[src/rtl/alu_ctrl_pkg.sv]
// Shared types and constants for the ALU request sequencer/arbiter.
package alu_ctrl_pkg;

    localparam int unsigned OP_W   = 3;
    localparam int unsigned DATA_W = 4;
    localparam int unsigned OP_MAX = 3;
    localparam int unsigned CNT_W  = 4;

    typedef enum logic [1:0] {
        ST_IDLE = 2'd0,
        ST_EXEC = 2'd1,
        ST_RESP = 2'd2
    } state_t;

    typedef struct packed {
        logic [DATA_W-1:0] a;
        logic [DATA_W-1:0] b;
        logic [OP_W-1:0]   sel;
    } alu_req_t;

    function automatic logic op_is_legal(input logic [OP_W-1:0] sel);
        return sel <= OP_W'(OP_MAX);
    endfunction

endpackage

[src/rtl/alu_request_arbiter_rr.sv]
// Two-input round-robin grant; last_grant advances only on the update strobe.
module rr_arbiter2 (
    input  logic       clk,
    input  logic       rst,
    input  logic [1:0] i_req,
    input  logic       i_update,
    output logic [1:0] o_grant
);

    logic r_last_grant;

    // Contention goes to the requester that did not win last time.
    always_comb begin
        o_grant = 2'b00;
        case (i_req)
            2'b01:   o_grant = 2'b01;
            2'b10:   o_grant = 2'b10;
            2'b11:   o_grant = r_last_grant ? 2'b01 : 2'b10;
            default: o_grant = 2'b00;
        endcase
    end

    always_ff @(posedge clk or posedge rst) begin
        if (rst) begin
            r_last_grant <= 1'b1;
        end else if (i_update) begin
            r_last_grant <= o_grant[1];
        end
    end

endmodule

[src/rtl/alu_request_arbiter.sv]
// Sequences round-robin-arbitrated requests through the ALU and returns
// the sampled result on a single tagged response channel.
module alu_request_arbiter
    import alu_ctrl_pkg::*;
#(
    parameter int unsigned SETTLE_CYCLES = 1
) (
    input  logic              clk,
    input  logic              rst,
    input  logic              req0_valid,
    output logic              req0_ready,
    input  logic [DATA_W-1:0] req0_a,
    input  logic [DATA_W-1:0] req0_b,
    input  logic [OP_W-1:0]   req0_sel,
    input  logic              req1_valid,
    output logic              req1_ready,
    input  logic [DATA_W-1:0] req1_a,
    input  logic [DATA_W-1:0] req1_b,
    input  logic [OP_W-1:0]   req1_sel,
    output logic              rsp_valid,
    input  logic              rsp_ready,
    output logic [DATA_W-1:0] rsp_data,
    output logic              rsp_id,
    output logic              rsp_err,
    output logic [DATA_W-1:0] alu_in_1,
    output logic [DATA_W-1:0] alu_in_2,
    output logic [OP_W-1:0]   alu_sel,
    output logic              alu_en,
    input  logic [DATA_W-1:0] alu_out,
    output logic              busy
);

    localparam logic [CNT_W-1:0] LP_LAST = CNT_W'(SETTLE_CYCLES - 1);

    state_t            r_state;
    logic [CNT_W-1:0]  r_cnt;
    logic [DATA_W-1:0] r_alu_in_1;
    logic [DATA_W-1:0] r_alu_in_2;
    logic [OP_W-1:0]   r_alu_sel;
    logic              r_alu_en;
    logic              r_rsp_valid;
    logic [DATA_W-1:0] r_rsp_data;
    logic              r_rsp_id;
    logic              r_rsp_err;
    logic              r_busy;

    logic [1:0]        w_grant;
    logic              w_idle;
    logic              w_accept;
    logic              w_win_id;
    alu_req_t          w_req;

    rr_arbiter2 u_arb (
        .clk      (clk),
        .rst      (rst),
        .i_req    ({req1_valid, req0_valid}),
        .i_update (w_accept),
        .o_grant  (w_grant)
    );

    // Ready is masked during reset so every output reads 0 while rst is high.
    assign w_idle     = (r_state == ST_IDLE) && !rst;
    assign req0_ready = w_grant[0] && w_idle;
    assign req1_ready = w_grant[1] && w_idle;
    assign w_accept   = req0_ready || req1_ready;
    assign w_win_id   = req1_ready;

    always_comb begin
        w_req = '{a: req0_a, b: req0_b, sel: req0_sel};
        if (w_win_id) begin
            w_req = '{a: req1_a, b: req1_b, sel: req1_sel};
        end
    end

    always_ff @(posedge clk or posedge rst) begin
        if (rst) begin
            r_state     <= ST_IDLE;
            r_cnt       <= '0;
            r_alu_in_1  <= '0;
            r_alu_in_2  <= '0;
            r_alu_sel   <= '0;
            r_alu_en    <= 1'b0;
            r_rsp_valid <= 1'b0;
            r_rsp_data  <= '0;
            r_rsp_id    <= 1'b0;
            r_rsp_err   <= 1'b0;
            r_busy      <= 1'b0;
        end else begin
            case (r_state)
                ST_IDLE: begin
                    if (w_accept) begin
                        r_rsp_id <= w_win_id;
                        r_busy   <= 1'b1;
                        if (op_is_legal(w_req.sel)) begin
                            r_alu_in_1 <= w_req.a;
                            r_alu_in_2 <= w_req.b;
                            r_alu_sel  <= w_req.sel;
                            r_alu_en   <= 1'b1;
                            r_cnt      <= '0;
                            r_state    <= ST_EXEC;
                        end else begin
                            // Illegal opcode bypasses the ALU entirely.
                            r_rsp_err   <= 1'b1;
                            r_rsp_data  <= '0;
                            r_rsp_valid <= 1'b1;
                            r_state     <= ST_RESP;
                        end
                    end
                end
                ST_EXEC: begin
                    if (r_cnt == LP_LAST) begin
                        r_rsp_data  <= alu_out;
                        r_rsp_err   <= 1'b0;
                        r_rsp_valid <= 1'b1;
                        r_alu_en    <= 1'b0;
                        r_state     <= ST_RESP;
                    end else begin
                        r_cnt <= r_cnt + CNT_W'(1);
                    end
                end
                ST_RESP: begin
                    if (rsp_ready) begin
                        r_rsp_valid <= 1'b0;
                        r_busy      <= 1'b0;
                        r_state     <= ST_IDLE;
                    end
                end
                default: begin
                    r_alu_en    <= 1'b0;
                    r_rsp_valid <= 1'b0;
                    r_busy      <= 1'b0;
                    r_state     <= ST_IDLE;
                end
            endcase
        end
    end

    assign alu_in_1  = r_alu_in_1;
    assign alu_in_2  = r_alu_in_2;
    assign alu_sel   = r_alu_sel;
    assign alu_en    = r_alu_en;
    assign rsp_valid = r_rsp_valid;
    assign rsp_data  = r_rsp_data;
    assign rsp_id    = r_rsp_id;
    assign rsp_err   = r_rsp_err;
    assign busy      = r_busy;

endmodule

[config.mk]
export PLATFORM = ihp-sg13g2
export DESIGN_NAME = alu_request_arbiter
export DESIGN_NICKNAME = d
export VERILOG_FILES = /design/src/rtl/alu_ctrl_pkg.sv /design/src/rtl/alu_request_arbiter_rr.sv /design/src/rtl/alu_request_arbiter.sv
export SDC_FILE = /design/constraint.sdc
export NUM_CORES = 1
export LEC_CHECK = 0
export BUFFER_PORTS_ARGS = -buffer_cell sg13g2_buf_2
export CAP_MARGIN = 20
export CORE_AREA = 18 18 93 96
export CTS_BUF_LIST = sg13g2_buf_4
export CTS_CLUSTER_DIAMETER = 30
export DETAILED_ROUTE_END_ITERATION = 6
export DIE_AREA = 0 0 111 114
export PLACE_DENSITY = 0.77
export SYNTH_ARGS = -nofsm -noshare
export SYNTH_HDL_FRONTEND = slang
export SYNTH_SLANG_ARGS = --single-unit
[constraint.sdc]
create_clock -name clk -period 2.7 [get_ports clk]
set_input_delay 0.27 -clock clk [delete_from_list [all_inputs] [get_ports clk]]
set_output_delay 0.27 -clock clk [all_outputs]
set_load 0.02 [all_outputs]
==> Yosys cells after proc, flatten, opt, wreduce, memory -nomap -nowiden <==
Index checks and enable logic that the tools add are counted.
W data, S select, Z words.
{ "word_totals": {"regBits": 27, "in_bits": 31, "out_inout_bits": 22, "word_cells": 71} }
{ "classes": {"add_sub_neg": 1, "magnitude_cmp": 1, "n_eq_ne": 11, "n_mux": 28, "bitwise": 2, "n_reduce_logical": 16} }
{ "op_table": {"columns": ["operator", "n"], "rows": [
  ["$mux W4", 6],
  ["$pmux W4 S2", 2],
  ["$reduce_and A4 Y1", 4],
  ["$pmux W2 S3", 2],
  ["$mux W11", 1],
  ["$mux W2", 5],
  ["$pmux W1 S3", 3],
  ["$reduce_and A3 Y1", 3],
  ["$mux W1", 8],
  ["$ne A2 B2 Y1 const B", 4],
  ["$eq A2 B2 Y1 const B", 3],
  ["$add A4 B1 Y4 const B", 1],
  ["$eq A2 B1 Y1 const B", 2],
  ["$logic_not A4 Y1", 1],
  ["$ne A2 B1 Y1 const B", 2],
  ["$le A3 B2 Y1 const B", 1],
  ["$logic_and A1 B1 Y1", 3],
  ["$logic_not A2 Y1", 1],
  ["$not A1 Y1", 2],
  ["$pmux W1 S2", 1],
  ["$reduce_and A2 Y1", 1],
  ["$reduce_bool A2 Y1", 1],
  ["$logic_not A1 Y1", 1],
  ["$logic_or A1 B1 Y1", 1]
]} }

==> Logic depth before layout (Yosys ltp) <==
Gate-level depths: netlist (run 1).
{ "depth": {"depth_word": 8, "ltp_mapped": 7, "mapped_depth_nobuf": 4} }

==> Cells and area by module <==
From an unflattened synthesis (run 1), not the netlist that was laid out.
{ "hier_totals": {"hier_cells": 155, "area_unflattened_um2": 2480.2} }
{ "by_module_without_submodules": {"columns": ["module", "instances", "cells_each", "area_per_inst_um2", "seq_area_each_um2"], "rows": [
  ["alu_request_arbiter", 1, 146, 2367.8, 1273.7],
  ["rr_arbiter2", 1, 9, 112.5, 49.0]
]} }

==> Worst setup path after synthesis (run 1) <==
Ideal clock, no wire load.
{ "synth_timing": {"path_kind": "register to register", "start": "reg r_state[1]", "end": "reg r_alu_in_1[0] (netlist: alu_in_1[0])", "setup_time_ns": 0.122, "arrival_time_ns": 1.194, "required_ns": 2.578, "setup_slack_ns": 1.384, "stages_incl_launch_ff": 8, "n_path_buf": 3, "synth_period_minus_slack_ns": 1.316, "path_cell_list": "dfrbpq_1 -> buf_8 -> nor3_2 -> nand3_1 -> buf_4 -> a221oi_1 -> buf_8 -> mux2_1"} }
{ "synth_via": {"elab_chain_len": 6, "word_cells_on_any_way": 8, "cone_classes": "1 x order compare; 1 x mux; 6 x reduce/logical"} }
{ "synth_rtl": {"columns": ["item", "line_no", "source"], "rows": [
  ["start, declared", "alu_request_arbiter.sv:35", "state_t r_state;"],
  ["start signal, assigned", "alu_request_arbiter.sv:77", "r_state <= ST_IDLE;"],
  ["start signal, assigned", "alu_request_arbiter.sv:100", "r_state <= ST_EXEC;"],
  ["start signal, assigned", "alu_request_arbiter.sv:106", "r_state <= ST_RESP;"],
  ["$logic_not A2 Y1 *", "alu_request_arbiter.sv:62, alu_request_arbiter.sv:89", null],
  ["$logic_and A1 B1 Y1", "alu_request_arbiter.sv:62", "assign w_idle = (r_state == ST_IDLE) && !rst;"],
  ["$logic_and A1 B1 Y1", "alu_request_arbiter.sv:64", "assign req1_ready = w_grant[1] && w_idle;"],
  ["$mux W11", "alu_request_arbiter.sv:70", "if (w_win_id) begin"],
  ["$le A3 B2 Y1", "alu_ctrl_pkg.sv:22", "return sel <= OP_W'(OP_MAX);"],
  ["$reduce_and A3 Y1 (no line)", null, null],
  ["end signal, assigned", "alu_request_arbiter.sv:95", "r_alu_in_1 <= w_req.a;"],
  ["end, declared", "alu_request_arbiter.sv:37", "logic [DATA_W-1:0] r_alu_in_1;"]
]} }
Mark *: on every way between the ends. The rest lies on a longest branch, timed or not.
A chain may end at the register's enable or synchronous reset.

==> Worst setup path after layout (run 1) <==
{ "layout_timing": {"start": "reg r_state[0]", "end": "reg r_alu_in_2[2] (netlist: alu_in_2[2])"} }
{ "layout_via": {"elab_chain_len": 6, "word_cells_on_any_way": 8, "cone_classes": "1 x order compare; 1 x mux; 6 x reduce/logical"} }
{ "layout_rtl": {"columns": ["item", "line_no", "source"], "rows": [
  ["$logic_not A2 Y1 *", "alu_request_arbiter.sv:62, alu_request_arbiter.sv:89", null],
  ["$logic_and A1 B1 Y1", "alu_request_arbiter.sv:62", null],
  ["$logic_and A1 B1 Y1", "alu_request_arbiter.sv:64", null],
  ["$mux W11", "alu_request_arbiter.sv:70", null],
  ["$le A3 B2 Y1", "alu_ctrl_pkg.sv:22", null],
  ["$reduce_and A3 Y1 (no line)", null, null],
  ["end signal, assigned", "alu_request_arbiter.sv:96", "r_alu_in_2 <= w_req.b;"],
  ["end, declared", "alu_request_arbiter.sv:38", "logic [DATA_W-1:0] r_alu_in_2;"]
]} }
Marked as above.

==> flow_metrics.py, run 1 <==
metrics = {
    "outcome": {
        "status": "completed",
    },
    "routing": {
        "vias_per_cell": 6.077,
        "route.metal3.wl_um": 2377,
        "route.detailed.drc": 0,
        "wl_per_cell_um": 27.53,
        "metal2Wirelength_um": 2568,
        "ant_nets": 0,
        "wirelength_um": 5011,
        "first_pass_iters": 4,
        "route.metal4.wl_um": 65,
        "drt-initial-drc-count": 83,
        "vias": 1106,
    },
    "timing": {
        "tns_ps": 0,
        "clock.fmax_mhz": 560.4,
        "fin_skew_ps": 3.936,
        "drv_slew": 0,
        "drv_fanout": 0,
        "tightest_slew_ps": 495.4,
        "setup_viol": 0,
        "period_minus_slack_ps": 1785,
        "rsz0062_at_grt": "no",
        "slew_headroom_pct": 80.24,
        "hold_violations": 0,
        "min_period_over_period_pct": 66.10,
    },
    "yosys": {
        "synth_top_area_share_pct": 54.82,
        "ys.flop_type": "dfrbpq_1",
        "synthDistinctLibCells": 24,
        "yosysTopAreaCell": "dfrbpq_1",
        "ys_seq_area_share_pct": 54.82,
        "syn_nets": 152,
        "ys_ff_latch": 27,
        "yosysMostFrequentCell": "dfrbpq_1",
        "syn_area_per_cell_sq_um": 19.94,
        "synthTopCellsByArea": "dfrbpq_1 (55%), mux2_1 (16%), o21ai_1 (3.8%), nand2_1 (3.6%), a21oi_1 (3.4%)",
        "ys_warn_count": 1,
        "syn_inst": 121,
        "syn-cell-area_sq_um": 2413,
        "synth_common_cells": "dfrbpq_1 (27), mux2_1 (21), nand2_1 (12)",
    },
    "placement": {
        "port_buffers": 52,
        "place_inst": 176,
        "dp_hpwl_um": 4162,
        "place_congestion": 0.5196,
    },
    "cts": {
        "h-tree-depth": 2,
        "cts_setup_buffers": 0,
        "postCtsResizedCells": 0,
        "clkLatencyLatePin_ps": 190,
        "clk_pin_slew_worst_paths_ps": 50,
        "cts_hold_repair.buffers": 0,
        "cts_tree": "done",
        "clk_path_buf_depth": 2,
        "root_buffer": "buf_4",
        "numCtsBuffers": 5,
        "cts.sinks": 27,
    },
    "cells_and_area": {
        "layoutNonFillerInstCount": 182,
        "utilization_pct": 52.35,
        "areaGrowthSynthToFinish_pct": 22.03,
        "drive_gt1_share_pct": 31.87,
        "antennaDiodeCount": 0,
        "fillers": 320,
        "nNetsFinal": 214,
    },
    "grt": {
        "grt_max_degree": 9,
        "grt_pass1_wl_um": 7840,
        "antenna_found_initial": 0,
        "grt_pass1_vias": 1152,
        "overflow": 0,
        "grt_util_all_layers_pct": 5.859,
    },
    "worst_setup_path": {
        "cp-end-kind": "flop",
        "startpoint_type": "flop",
        "critPathMaxFanout": 7,
        "timing.rr.start": "r_state[0]$_DFFE_PP0P_",
        "critPathKind": "reg2reg",
        "cp.arrival_ps": 1860,
        "startpoint": "r_state[0]$_DFFE_PP0P_",
        "crit_required_ps": 2780,
    },
    "floorplan": {
        "tap_cells": 0,
        "rows": 20,
        "die_y_um": 114,
        "dieArea_sq_um": 12650,
        "io_pins": 53,
        "core-area_sq_um": 5625,
        "start_util_pct": 42.90,
        "die_x_um": 111,
    },
    "pwr": {
        "power.density_nw_per_um2": 531.3,
        "p_leak_uw": 0.1833,
        "p_total_uw": 1564,
        "ir_drop_uv": 3369,
    },
    "min_path": {
        "min_from": "alu_out[2]",
        "hp-class": "in2reg",
    },
    "job": {
        "cap_violations": 0,
    },
}
## area by class of cell
| type | count | area, sq um | area share [%] |
|---|---|---|---|
| sequential | 27 | 1323 | 44.92 |
| multi-input combinational | 82 | 976.1 | 33.15 |
| timing repair buffer | 60 | 529.8 | 17.99 |
| clock buffer | 5 | 72.58 | 2.465 |
| inverter | 7 | 38.10 | 1.294 |
| clock inverter | 1 | 5.443 | 0.1848 |
## per-stage QoR
step           cell area (sq um)  hold slack (ps)  setup WS (ps)
6_report                    2945            275.5          915.4
5_1_grt                     2945            266.3          792.6
2_1_floorplan               2413            268.7           1384
3_3_place_gp                2867            269.9          951.1
4_1_cts                     2945            261.7          918.7
3_5_place_dp                2867            269.1          823.3
## sequential cells by signal, indices dropped and copies added (netlist names), 2 cells and up
name,cells
alu_in_1,4
alu_in_2,4
r_cnt,4
rsp_data,4
alu_sel,3
r_state,2
## critical path: stages (launching register included)
cell	delay [ps]
dfrbpq_1	230
nor3_2	180
nand3_1	270
a221oi_1	500
buf_1	280
mux2_1	210
## power by group
part	switching [uW]	internal [uW]
registers	73.4	800
clock network	83.2	69.7
logic	298	241
total	454	1110
## cells in the final DEF (no fill, tap or decap), drive strengths merged
master  instances
buf            65
dfrbpq         27
mux2           21
nand2          12
o21ai          10
a21oi           9
inv             8
a21o            5
a22oi           4
nand3           3
a221oi          3
nor3            3
nand2b          2
nor2b           2
nor2            2
or4             1
and4            1
and3            1
and2            1
nand4           1
nor4            1
## logic make-up after synthesis
family	Yosys count	share of synthesized area (%)
AOI/OAI and AO/OA	31	13.38
and+or+nand+nor	30	11.28
DFF	27	54.82
muxes	21	15.79
buffers and inverters	12	4.737
## final timing paths
kind	depth (start not counted)	endpoint	slack [ps]
worst min register to register	1	alu_sel[2]$_DFFE_PP0P_	280
min in group asynchronous	2	r_state[0]$_DFFE_PP0P_	430
worst min-delay path	3	rsp_data[2]$_DFFE_PP0P_	280
worst max register to register	5	alu_in_2[2]$_DFFE_PP0P_	920
max in group asynchronous	3	rsp_id$_DFFE_PP0P_	1970
worst max-delay path	5	alu_in_2[2]$_DFFE_PP0P_	920
## metal layers
layer   GRT usage [%]  part of all wire [%]  up-vias
Metal1              -                     -      580
Metal4              0                   1.3        0
Metal2          15.24                    51      514
Metal5              0                     0        -
Metal3          9.099                    47       12
Note: power is estimated with default switching activity, not from simulation.
==> run 2: changes to the inputs <==
- ABC_AREA: default -> 1
- CORE_AREA: 18 18 93 96 -> 18 18 94 97
- DIE_AREA: 0 0 111 114 -> 0 0 112 115
- PLACE_DENSITY: 0.77 -> 0.79
- clock period: 2.7 -> 1.6 ns (I/O delays scaled with it)
==> run 2 against run 1 <==
  * Hold slack worse by 88 ps
  * Via count is 6.2% higher
  * Global-route usage down 0.35 points
  * Largest cell class unchanged
  * Setup slack got worse by 570 ps
==> flow_metrics.py, run 2 <==
metrics = {
    "worst_setup_path": {
        "startpoint_type": "flop",
        "r2r_cells": 6,
        "cp-end-kind": "flop",
        "reg2reg_to": "alu_in_2[0]$_DFFE_PP0P_",
        "cp.arrival_ps": 1320,
        "rrSetupSlack_ps": 340,
        "endpoint": "alu_in_2[0]$_DFFE_PP0P_",
        "timing.rr.start": "r_state[1]$_DFFE_PP0P_",
        "critPathMaxFanout": 8,
        "critPathKind": "reg2reg",
        "startpoint": "r_state[1]$_DFFE_PP0P_",
        "crit_required_ps": 1670,
    },
    "yosys": {
        "syn_area_per_cell_sq_um": 15.14,
        "yosysMostFrequentCell": "nand2_1",
        "syn-cell-area_sq_um": 2468,
        "synthDistinctLibCells": 21,
        "syn_nets": 194,
        "synthTopCellsByArea": "dfrbpq_1 (54%), nand2_1 (12%), o21ai_1 (9.2%), nand3_1 (5.9%), nand2b_1 (4.0%)",
        "synth_top_area_share_pct": 53.60,
        "ys_ff_latch": 27,
        "synth_common_cells": "nand2_1 (42), dfrbpq_1 (27), o21ai_1 (25)",
        "ys_seq_area_share_pct": 53.60,
        "ys.flop_type": "dfrbpq_1",
        "ys_warn_count": 1,
        "syn_inst": 163,
        "yosysTopAreaCell": "dfrbpq_1",
    },
    "cells_and_area": {
        "final_common_cell": "buf_2",
        "drive_gt1_share_pct": 28.13,
        "nNetsFinal": 256,
        "areaGrowthSynthToFinish_pct": 22.21,
        "layoutNonFillerInstCount": 224,
        "layout_common_cells": "buf_2 (52), nand2_1 (42), dfrbpq_1 (27)",
        "antennaDiodeCount": 0,
    },
    "grt": {
        "grt_pass1_wl_um": 7538,
        "grt_max_degree": 9,
        "grt_util_all_layers_pct": 5.507,
        "grt_pass1_vias": 1274,
        "antenna_found_initial": 0,
        "overflow": 0,
    },
    "floorplan": {
        "core-area_sq_um": 5697,
        "rows": 20,
        "die_x_um": 112,
        "start_util_pct": 43.31,
        "io_pins": 53,
        "dieArea_sq_um": 12880,
        "tap_cells": 0,
        "die_y_um": 115,
    },
    "routing": {
        "vias_per_cell": 5.246,
        "route.metal4.wl_um": 54,
        "first_pass_iters": 4,
        "route.metal3.wl_um": 1972,
        "drt-initial-drc-count": 31,
        "metal2Wirelength_um": 2664,
        "ant_nets": 0,
        "wirelength_um": 4691,
        "route.detailed.drc": 0,
        "wl_per_cell_um": 20.94,
        "vias": 1175,
    },
    "placement": {
        "dp_hpwl_um": 3860,
        "place_worst_setup_slack_ps": 336.4,
        "place_congestion": 0.4872,
        "place_inst": 218,
        "port_buffers": 52,
    },
    "cts": {
        "clkLatencyLatePin_ps": 200,
        "root_buffer": "buf_4",
        "cts.sinks": 27,
        "cts_hold_repair.buffers": 0,
        "h-tree-depth": 2,
        "postCtsResizedCells": 0,
        "numCtsBuffers": 5,
        "clk_pin_slew_worst_paths_ps": 50,
        "cts_setup_buffers": 0,
        "clk_path_buf_depth": 2,
        "cts_tree": "done",
    },
    "min_path": {
        "hp-class": "in2reg",
    },
    "pwr": {
        "clkPwrFrac_pct": 9.9,
        "p_leak_uw": 0.1823,
        "power.density_nw_per_um2": 835.8,
        "p_comb_share_pct": 33.5,
        "sw_frac_of_total_pct": 29.85,
        "ir_drop_uv": 6992,
        "power_switching_uw": 752.4,
        "internal-power_uw": 1768,
        "seq_power_share_pct": 56.5,
    },
    "timing": {
        "fin_skew_ps": 4.365,
        "rsz0062_at_grt": "no",
        "setup_viol": 0,
        "min_period_over_period_pct": 78.62,
        "tightest_slew_ps": 282.9,
        "tns_ps": 0,
        "period_minus_slack_ps": 1258,
        "clock.fmax_mhz": 795.0,
        "final.setup.worst_slack_ps": 342.1,
        "drv_fanout": 0,
        "hold_violations": 0,
        "slew_headroom_pct": 88.72,
        "drv_slew": 0,
    },
    "outcome": {
        "status": "completed",
    },
    "job": {
        "cap_violations": 0,
    },
}
## run 2: critical path: stages, from the launching register on
cell and delay (ps):
dfrbpq_1 220, nor3_2 190, nand2_2 130, nand2_1 70, nand3_1 220, buf_1 200
o21ai_1 110
## run 2: area by class of cell
type / count / area [sq um]
clock inverters: 1 / 5.443
multi-input cells: 115 / 996.1
flip-flops and latches: 27 / 1323
repair buffers: 61 / 537.1
clock buffers: 5 / 72.58
inverters: 15 / 81.65
fillers: 340 / 2682
## run 2: worst min path at each step
stage                     slack, ps                 endpoint  cells after the start              startpoint
after global routing            180  alu_in_2[2]$_DFFE_PP0P_                      3               req1_b[2]
after CTS                       180  alu_in_1[0]$_DFFE_PP0P_                      3               req1_a[0]
after floorplan                 290     r_cnt[3]$_DFFE_PP0P_                      2    r_cnt[3]$_DFFE_PP0P_
final                           190  alu_in_2[3]$_DFFE_PP0P_                      3               req1_b[3]
after global placement          270   alu_sel[2]$_DFFE_PP0P_                      1  alu_sel[2]$_DFFE_PP0P_
after detailed placement        270   alu_sel[2]$_DFFE_PP0P_                      1  alu_sel[2]$_DFFE_PP0P_
## run 2: power groups by stage
stage / registers [uW] / clock network [uW] / logic (uW)
floorplan: 1550 / 0 / 438
global placement: 1430 / 0 / 843
detailed placement: 1440 / 0 / 857
CTS: 1430 / 263 / 860
global route: 1450 / 290 / 951
finish: 1420 / 250 / 846
## run 2: cells by family after synthesis
group / after synthesis / synth area share, %
simple gates: 84 / 28.24
compound gates: 30 / 11.54
flops: 27 / 53.60
buf+inv: 21 / 6.029
xor+xnor: 1 / 0.5882
## run 2: metrics by stage
| stage | area [sq um] | total power [uW] | hold slack [ps] | utilization (%) |
|---|---|---|---|---|
| final | 3016 | 2520 | 187.6 | 52.93 |
| after global routing | 3016 | 2692 | 181.2 | 52.93 |
| after CTS | 3016 | 2550 | 175.8 | 52.93 |
| after detailed placement | 2938 | 2295 | 272.4 | 51.56 |
| after global placement | 2938 | 2278 | 269.3 | 51.56 |
| after floorplan | 2468 | 1984 | 291.6 | - |
## run 2: layer usage
metal | part of all wire (%) | vias up | GRT usage [%]
Metal1 | - | 675 | -
Metal2 | 57 | 494 | 15.26
Metal3 | 42 | 6 | 7.842
Metal4 | 1.2 | 0 | 0
Metal5 | 0 | - | 0
